<file path="src/rtl/cp0_pkg.sv">
// Shared CP0 definitions: register numbers, exception codes, SR/Cause field positions.
package cp0_pkg;

    localparam logic [4:0] CP0_SR    = 5'd12;
    localparam logic [4:0] CP0_CAUSE = 5'd13;
    localparam logic [4:0] CP0_EPC   = 5'd14;
    localparam logic [4:0] CP0_PRID  = 5'd15;

    typedef enum logic [4:0] {
        EXC_INT  = 5'd0,
        EXC_ADEL = 5'd4,
        EXC_ADES = 5'd5,
        EXC_RI   = 5'd10,
        EXC_OV   = 5'd12
    } exc_code_e;

    // SR fields
    localparam int unsigned SR_IM_LSB  = 10;
    localparam int unsigned SR_EXL_BIT = 1;
    localparam int unsigned SR_IE_BIT  = 0;

    // Cause fields
    localparam int unsigned CAUSE_BD_BIT  = 31;
    localparam int unsigned CAUSE_IP_LSB  = 10;
    localparam int unsigned CAUSE_EXC_LSB = 2;

endpackage

</file>
<file path="src/rtl/cp0_exc_unit.sv">
// CP0 exception/interrupt controller: SR, Cause, EPC, PRId with mfc0/mtc0/eret support.
module cp0_exc_unit
    import cp0_pkg::*;
#(
    parameter logic [31:0] HANDLER_ADDR = 32'h0000_4180,
    parameter logic [31:0] PRID_VAL     = 32'h0000_2019
) (
    input  logic        clk,
    input  logic        reset,
    input  logic [4:0]  A1,
    input  logic [4:0]  A2,
    input  logic [31:0] DIn,
    input  logic        WE,
    input  logic [31:0] PCIn,
    input  logic [4:0]  ExcCodeIn,
    input  logic        BDIn,
    input  logic [5:0]  HWInt,
    input  logic        EXLClr,
    output logic        Interrupt,
    output logic [31:0] HandlerPC,
    output logic [31:0] EPCOut,
    output logic [31:0] DOut
);

    logic [5:0]  im_q, im_d;
    logic        exl_q, exl_d;
    logic        ie_q, ie_d;
    logic        bd_q, bd_d;
    logic [5:0]  ip_q;
    logic [4:0]  exc_q, exc_d;
    logic [31:0] epc_q, epc_d;

    logic        int_req;
    logic        exc_req;
    logic [31:0] victim;
    logic [31:0] epc_entry;

    // Request terms use live HWInt so an interrupt is taken without sample latency
    always_comb begin
        int_req   = ie_q & ~exl_q & (|(HWInt & im_q));
        exc_req   = ~exl_q & (ExcCodeIn != 5'd0);
        Interrupt = int_req | exc_req;
        HandlerPC = HANDLER_ADDR;
        EPCOut    = epc_q;
        victim    = PCIn - 32'd4;
        epc_entry = (BDIn ? victim - 32'd4 : victim) & 32'hFFFF_FFFC;
    end

    // mfc0 read mux; shows pre-edge state only
    always_comb begin
        DOut = '0;
        unique case (A1)
            CP0_SR: begin
                DOut[SR_IM_LSB +: 6] = im_q;
                DOut[SR_EXL_BIT]     = exl_q;
                DOut[SR_IE_BIT]      = ie_q;
            end
            CP0_CAUSE: begin
                DOut[CAUSE_BD_BIT]        = bd_q;
                DOut[CAUSE_IP_LSB +: 6]   = ip_q;
                DOut[CAUSE_EXC_LSB +: 5]  = exc_q;
            end
            CP0_EPC:  DOut = epc_q;
            CP0_PRID: DOut = PRID_VAL;
            default:  DOut = '0;
        endcase
    end

    // Next-state for SR, Cause and EPC; entry discards any same-cycle mtc0.
    // mtc0 SR and eret in one cycle: the write lands first, then eret clears EXL.
    always_comb begin
        im_d  = im_q;
        exl_d = exl_q;
        ie_d  = ie_q;
        bd_d  = bd_q;
        exc_d = exc_q;
        epc_d = epc_q;
        if (Interrupt) begin
            exl_d = 1'b1;
            bd_d  = BDIn;
            exc_d = int_req ? EXC_INT : ExcCodeIn;
            epc_d = epc_entry;
        end else begin
            if (WE && A2 == CP0_SR) begin
                im_d  = DIn[SR_IM_LSB +: 6];
                exl_d = DIn[SR_EXL_BIT];
                ie_d  = DIn[SR_IE_BIT];
            end
            if (WE && A2 == CP0_EPC) begin
                epc_d = {DIn[31:2], 2'b00};
            end
            if (EXLClr) begin
                exl_d = 1'b0;
            end
        end
    end

    // SR register
    always_ff @(posedge clk or negedge reset) begin
        if (!reset) begin
            im_q  <= '0;
            exl_q <= 1'b0;
            ie_q  <= 1'b0;
        end else begin
            im_q  <= im_d;
            exl_q <= exl_d;
            ie_q  <= ie_d;
        end
    end

    // Cause register; IP samples HWInt every cycle
    always_ff @(posedge clk or negedge reset) begin
        if (!reset) begin
            bd_q  <= 1'b0;
            ip_q  <= '0;
            exc_q <= '0;
        end else begin
            bd_q  <= bd_d;
            ip_q  <= HWInt;
            exc_q <= exc_d;
        end
    end

    // EPC register
    always_ff @(posedge clk or negedge reset) begin
        if (!reset) begin
            epc_q <= '0;
        end else begin
            epc_q <= epc_d;
        end
    end

endmodule

</file>
<file path="config.mk">
export PLATFORM = ihp-sg13g2
export DESIGN_NAME = cp0_exc_unit
export DESIGN_NICKNAME = d
export VERILOG_FILES = /design/src/rtl/cp0_pkg.sv /design/src/rtl/cp0_exc_unit.sv
export SDC_FILE = /design/constraint.sdc
export NUM_CORES = 1
export LEC_CHECK = 0
export BUFFER_PORTS_ARGS = -buffer_cell sg13g2_buf_4
export CORE_MARGIN = 20
export CORE_UTILIZATION = 30
export DETAILED_ROUTE_END_ITERATION = 8
export SETUP_SLACK_MARGIN = 0.02
export SLEW_MARGIN = 30
export SYNTH_ARGS = -nofsm -noshare
export SYNTH_HDL_FRONTEND = slang
export SYNTH_SLANG_ARGS = --single-unit
</file>
<file path="constraint.sdc">
create_clock -name clk -period 1.95 [get_ports clk]
set_input_delay 0.39 -clock clk [delete_from_list [all_inputs] [get_ports clk]]
set_output_delay 0.39 -clock clk [all_outputs]
set_load 0.03 [all_outputs]
</file>
==> metrics.cfg, run 1 <==
[yosys]
synth_top_area_share_pct=38.4
ys_seq_elements=50
yosysUniqueCellTypes=33
yosysSeqAreaShare_pct=38.4
synthCells=432
synth_top_cell_by_area=dfrbpq_1
syn_area_um2=6380
syn_avg_cell_area_um2=14.8
yosys-top-cells-area=dfrbpq_1 38%, mux2_1 14%, buf_1 6.5%
ys.flop_type=dfrbpq_1
yosysWarningCount=1

[worst_setup_path]
cp.required_ns=1.56
crit_fanout=8
critPathArrivalTime_ns=1.35
worstSetupPathType=in -> out
crit_path_start_kind=input pin
endpoint_kind=primary output

[drt]
viasPerCell=5.64
wl_mm=18.6
routedWlPerCell_um=30.4
dr_total_vias=3464
ant_nets=0
drc_errors=0
firstDrtPassIters=4
drtIter0Drc=136

[grt]
grt_pass1_vias=3727
grt.total_usage_pct=7.09
grt_pass1_wl_mm=27.2
grt_max_degree=9
antenna_found_initial=0
overflow=0

[power_and_ir_drop]
p_leak_nw=772
clkPwrFrac_pct=13.5
intPower_mw=3.11
p_comb_share_pct=38.2
p_total_mw=4.52
vdd_drop_max_uv=5680
seq_power_share_pct=48.2
p_per_area_nw_per_um2=507
switchingPower_mw=1.41
sw_frac_of_total_pct=31.2

[finish]
final_util_pct=43.8
drive_above_1_share_pct=27.2
fillers=1262
final_common_cell=buf_4
antenna_cells=0
final_cell_mix=151 x buf_4, 50 x dfrbpq_1, 48 x mux2_1, 45 x buf_1, 37 x nand2_1
final_nets=700
stdcell_area_um2=8920
syn2layout_area_growth_pct=39.7

[clock_tree]
insertion_delay_ns=0.17
cts-root-buf=buf_8
clkSinkCount=50
cts_tree=done
path_clk_slew_ns=0.03
htreeDepth=3
clockBufferDepth=2
cts-hold-fix-buffers=0
cts_made_buffers=9

[timing]
fin_skew_ns=0.00162
fin_crit_ns=1.74
setup_viol=0
drv_fanout=0
timing.final.crit_share_pct=89.5
hold_viol_final=0
rsz0062_at_grt=no
tns_ns=0
fmax_mhz=573
relSlewSlack_pct=84.1
drv_slew=0
worst_pin_slew_ns=0.400
postLayoutSetupSlackWorst_ns=0.206

[outcome]
status=finished clean

[floorplan]
dieArea_um2=34500
die_x_um=186
die_h_um=186
initial_core_util_pct=31.4
core_um2=20300
row_count=37
io_pins=187
tapCellCount=0

[placement]
pre_cts_slack_ns=0.0676
io_buffers=150
gp_congestion=0.556
place_hpwl_mm=16.4
dpl_cell_area_um2=8660

[worst_hold_path]
hold_class=reg -> reg

[run]
cap_violations=0

repair_timing:
action	4_1_cts	5_1_grt
setup buffers	0	0
resized for setup	0	1
endpoints found under the hold margin	0	0
endpoints found under the setup margin	0	8
power groups by stage:
| stage | clock network [mW] | logic (mW) | registers, mW |
|---|---|---|---|
| floorplan | 0 | 0.748 | 2.38 |
| global placement | 0 | 1.71 | 2.19 |
| detailed placement | 0 | 1.73 | 2.20 |
| CTS | 0.618 | 1.74 | 2.19 |
| global route | 0.652 | 1.87 | 2.22 |
| finish | 0.613 | 1.73 | 2.18 |
critical path, cell delays in order:
cell	delay, ns
buf_4	0.08
inv_1	0.12
nor2_1	0.25
buf_1	0.18
a22oi_1	0.09
nor2_1	0.10
buf_4	0.14
sequential cells by signal, summed over array words and instances (netlist names):
name,flops
exc_q,5
EPCOut,30
ip_q,6
exl_q,1
bd_q,1
ie_q,1
im_q,6
kinds of logic (layout without fill, tap and decap cells):
| family | count (synthesis) | in the layout | share of synthesized area [%] |
|---|---|---|---|
| other cells | 2 | 34 | 0.227 |
| xor+xnor | 17 | 17 | 3.87 |
| simple gates | 159 | 159 | 23.0 |
| mux | 48 | 48 | 13.6 |
| buf+inv | 84 | 234 | 9.38 |
| compound gates | 72 | 72 | 11.5 |
| flops | 50 | 50 | 38.4 |
worst paths after layout:
| kind | from | endpoint | slack, ns | cells past startpoint |
|---|---|---|---|---|
| worst max register to register | im_q[2]$_DFFE_PN0P_ | EPCOut[8]$_DFFE_PN0P_ | 0.47 | 8 |
| worst min register to register | exc_q[2]$_DFFE_PN0P_ | exc_q[2]$_DFFE_PN0P_ | 0.29 | 2 |
| max in group asynchronous | reset | ip_q[4]$_DFF_PN0_ | 1.05 | 3 |
| worst max-delay path | A1[1] | DOut[12] | 0.21 | 7 |
| worst min-delay path | exc_q[2]$_DFFE_PN0P_ | exc_q[2]$_DFFE_PN0P_ | 0.29 | 2 |
| min in group asynchronous | reset | bd_q$_DFFE_PN0P_ | 0.57 | 2 |
metrics by stage:
step	instances	hold slack, ns
after detailed placement	599	0.284
after floorplan	464	0.262
after CTS	614	0.292
after global placement	599	0.280
final	614	0.293
after global routing	614	0.294
layout make-up:
| class | count | area (um^2) | share of cell area (%) |
|---|---|---|---|
| Sequential cell | 50 | 2450 | 27.5 |
| Clock inverter | 6 | 32.7 | 0.366 |
| Inverter | 22 | 120 | 1.34 |
| Tie cell | 34 | 247 | 2.77 |
| Clock buffer | 9 | 212 | 2.38 |
| Timing Repair Buffer | 197 | 2530 | 28.3 |
| Multi-Input combinational cell | 296 | 3330 | 37.3 |
routing by layer:
| metal | up-vias | share of wire [%] | wire, um | global-route usage (%) |
|---|---|---|---|---|
| Metal1 | 1831 | - | - | - |
| Metal3 | 39 | 47 | 8700 | 12.0 |
| Metal5 | - | 0 | 0 | 0 |
| Metal2 | 1594 | 52 | 9680 | 16.8 |
| Metal4 | 0 | 1.4 | 262 | 0.0917 |
Yosys cell counts, types with 3 or more instances:
cell type / count
a21oi_1: 12
mux2_1: 48
nand4_1: 5
dfrbpq_1: 50
buf_1: 57
a21o_1: 5
nor2b_1: 8
a22oi_1: 13
o21ai_1: 35
xnor2_1: 12
inv_1: 22
nand3b_1: 3
nor4_2: 4
nand2_1: 37
nor2_1: 26
xor2_1: 5
or4_1: 3
nand3_1: 6
nor3_1: 18
or2_1: 5
and2_1: 20
nor4_1: 17
buf_2: 3
a221oi_1: 7
(Power assumes the default switching activity.)
==> run 2, diff against run 1 <==
ABC_AREA = 1   (was unset)
==> run 2 against run 1 <==
Count of clock-buffer cells in the layout unchanged. Synthesized cell count increased by 31%. Critical path depth increased by 7. Utilization increased by 3.5 points. Sequential share of layout area decreased by 3.4 points. Combinational power increased by 13%.
==> metrics.cfg, run 2 <==
[worst_setup_path]
crit_chain=buf_16 > nor2_2 > nand2_2 > nor3_2 > nand4_1 > a21oi_2 > nand4_1 > buf_1 > inv_1 > nand3_1 > and2_1 > o21ai_1 > nand2b_1 > o21ai_1
critical_path_buf_inv_count=3  ; -1
crit_path_max_incr_delay_ns=0.20  ; -0.05 ns
worstSetupPathType=in -> reg
crit_path_start_kind=input pin
cp.required_ns=1.99  ; +0.43 ns
crit_fanout=5  ; -3
endpoint_kind=register
critPathArrivalTime_ns=1.88  ; +0.53 ns
cpLargestDelayFamily=simple AND/OR/NAND/NOR gates
slowest_stage=nand4_1

[floorplan]
initial_core_util_pct=31.4  ; about the same
core_um2=21500  ; +5.8%
row_count=38  ; +2.7%
io_pins=187  ; unchanged
dieArea_um2=36100  ; +4.4%
die_h_um=190  ; +2.2%
die_x_um=190  ; +2.2%
tapCellCount=0  ; unchanged

[grt]
grt.total_usage_pct=7.52  ; +0.43 points
grt_pass1_vias=4610  ; +24%
antenna_found_initial=0  ; unchanged
grt_pass1_wl_mm=30.9  ; +14%
grt_max_degree=9  ; unchanged
overflow=0  ; unchanged

[clock_tree]
clkSinkCount=50  ; unchanged
path_clk_slew_ns=0.03  ; about the same
htreeDepth=3  ; unchanged
cts_tree=done
cts-hold-fix-buffers=0  ; unchanged
cts_made_buffers=9  ; unchanged
clockBufferDepth=2  ; unchanged
cts-root-buf=buf_8
insertion_delay_ns=0.17  ; about the same

[timing]
setup_viol=0  ; unchanged
fmax_mhz=546  ; -4.8%
fin_skew_ns=0.00298  ; +0.00136 ns
tns_ns=0  ; unchanged
drv_fanout=0  ; unchanged
rsz0062_at_grt=yes
fin_crit_ns=1.83  ; +0.0882 ns
timing.final.crit_share_pct=94.0  ; +4.5 points
drv_slew=0  ; unchanged
worst_pin_slew_ns=0.242  ; -0.157 ns
postLayoutSetupSlackWorst_ns=0.117  ; -0.0882 ns
hold_viol_final=0  ; unchanged
relSlewSlack_pct=90.3  ; +6.3 points

[finish]
largest_reg_flops=30  ; unchanged
drive_above_1_share_pct=23.5  ; -3.7 points
final_util_pct=47.4  ; +3.5 points
syn2layout_area_growth_pct=51.1
final_common_cell=buf_4
final_nets=942  ; +35%
final_cell_mix=150 x buf_4, 133 x buf_1, 103 x nand2_1, 68 x inv_1, 50 x dfrbpq_1
antenna_cells=0  ; unchanged

[power_and_ir_drop]
p_per_area_nw_per_um2=464  ; -8.6%
vdd_drop_max_uv=12000  ; +110%
p_leak_nw=765  ; -0.93%
p_total_mw=4.72  ; +4.5%

[placement]
pre_cts_slack_ns=-0.136  ; -0.204 ns
place_hpwl_mm=17.9  ; +8.8%
io_buffers=150  ; unchanged
gp_congestion=0.526  ; -5.4%

[yosys]
synthCells=567  ; +31%
yosysSeqAreaShare_pct=36.3  ; -2.1 points
ys.flop_type=dfrbpq_1
yosysWarningCount=1  ; unchanged
syn_avg_cell_area_um2=11.9  ; -19%
synth_top_cell_by_area=dfrbpq_1
yosys-top-cells-area=dfrbpq_1 36%, nand2_1 12%, o21ai_1 6.5%
ys_seq_elements=50  ; unchanged
syn_area_um2=6740  ; +5.7%
synth_common_cells=107 x nand2_1, 63 x inv_1, 54 x nor2_1, 50 x buf_1, 50 x dfrbpq_1
yosysUniqueCellTypes=31  ; -6.1%
synth_top_area_share_pct=36.3  ; -2.1 points
yosysMostFrequentCell=nand2_1

[outcome]
status=finished clean

[drt]
drc_errors=0  ; unchanged
routedWlPerCell_um=23.8  ; -22%
dr_total_vias=4321  ; +25%
wl_mm=20.4  ; +9.4%
firstDrtPassIters=4  ; unchanged
drtIter0Drc=169  ; +24%
viasPerCell=5.05  ; -11%
ant_nets=0  ; unchanged

[worst_hold_path]
hold_class=reg -> reg

[run]
cap_violations=0  ; unchanged

run 2: worst paths after layout:
kind                                     start                      to  slack, ns  depth (start not counted)
min in group asynchronous                reset       exl_q$_DFFE_PN0P_       0.43                          1
max in group asynchronous                reset  EPCOut[30]$_DFFE_PN0P_       0.99                          3
max reg2reg                im_q[0]$_DFFE_PN0P_    exc_q[1]$_DFFE_PN0P_       0.47                         11
min                        im_q[5]$_DFFE_PN0P_     im_q[5]$_DFFE_PN0P_       0.31                          2
max                                    PCIn[3]  EPCOut[23]$_DFFE_PN0P_       0.12                         14
min reg2reg                im_q[5]$_DFFE_PN0P_     im_q[5]$_DFFE_PN0P_       0.31                          2
run 2: layout make-up:
class,instances,area [um^2]
Fill cell,1365,11300
Multi-Input combinational cell,400,3610
Timing Repair Buffer,294,3290
Sequential cell,50,2450
Inverter,63,345
Tie cell,34,247
Clock buffer,9,212
Clock inverter,6,32.7
run 2: metal layers:
metal	vias to the layer above	GRT usage (%)	wire [um]
Metal5	-	0	0
Metal4	0	0	342
Metal3	47	11.2	8320
Metal2	1898	19.9	11700
Metal1	2376	-	-
run 2: worst register-to-register path: cells and delay by family, from the launching register on:
kind                   cells  stage delay (ns)
AO/OA/AOI/OAI              2             0.10
buffers and inverters      3             0.55
flip-flops                 1             0.20
AND/OR/NAND/NOR            6             0.51
run 2: where the power goes:
group	internal (mW)	switching (mW)
combinational	0.837	1.11
clock	0.349	0.251
sequential	1.98	0.198
run 2: cell families (layout without fill, tap and decap cells):
group / after synthesis / in the layout / synth area share [%]
XOR/XNOR: 12 / 12 / 2.58
AO/OA/AOI/OAI: 94 / 94 / 13.3
AND/OR/NAND/NOR: 290 / 290 / 35.8
flip-flops: 50 / 50 / 36.3
multiplexers: 4 / 4 / 1.08
other: 2 / 34 / 0.215
buffers and inverters: 115 / 372 / 10.7
run 2: repair_timing:
item                                    CTS  global route
gates resized for setup                   0            20
setup buffers                             0            20
endpoints found under the setup margin    0            13
run 2: through the flow:
stage	cells	area, um^2	hold WS, ns
4_1_cts	836	9950	0.297
6_report	856	10200	0.307
2_1_floorplan	599	6980	0.277
3_3_place_gp	821	9710	0.289
3_5_place_dp	821	9710	0.299
5_1_grt	856	10200	0.283
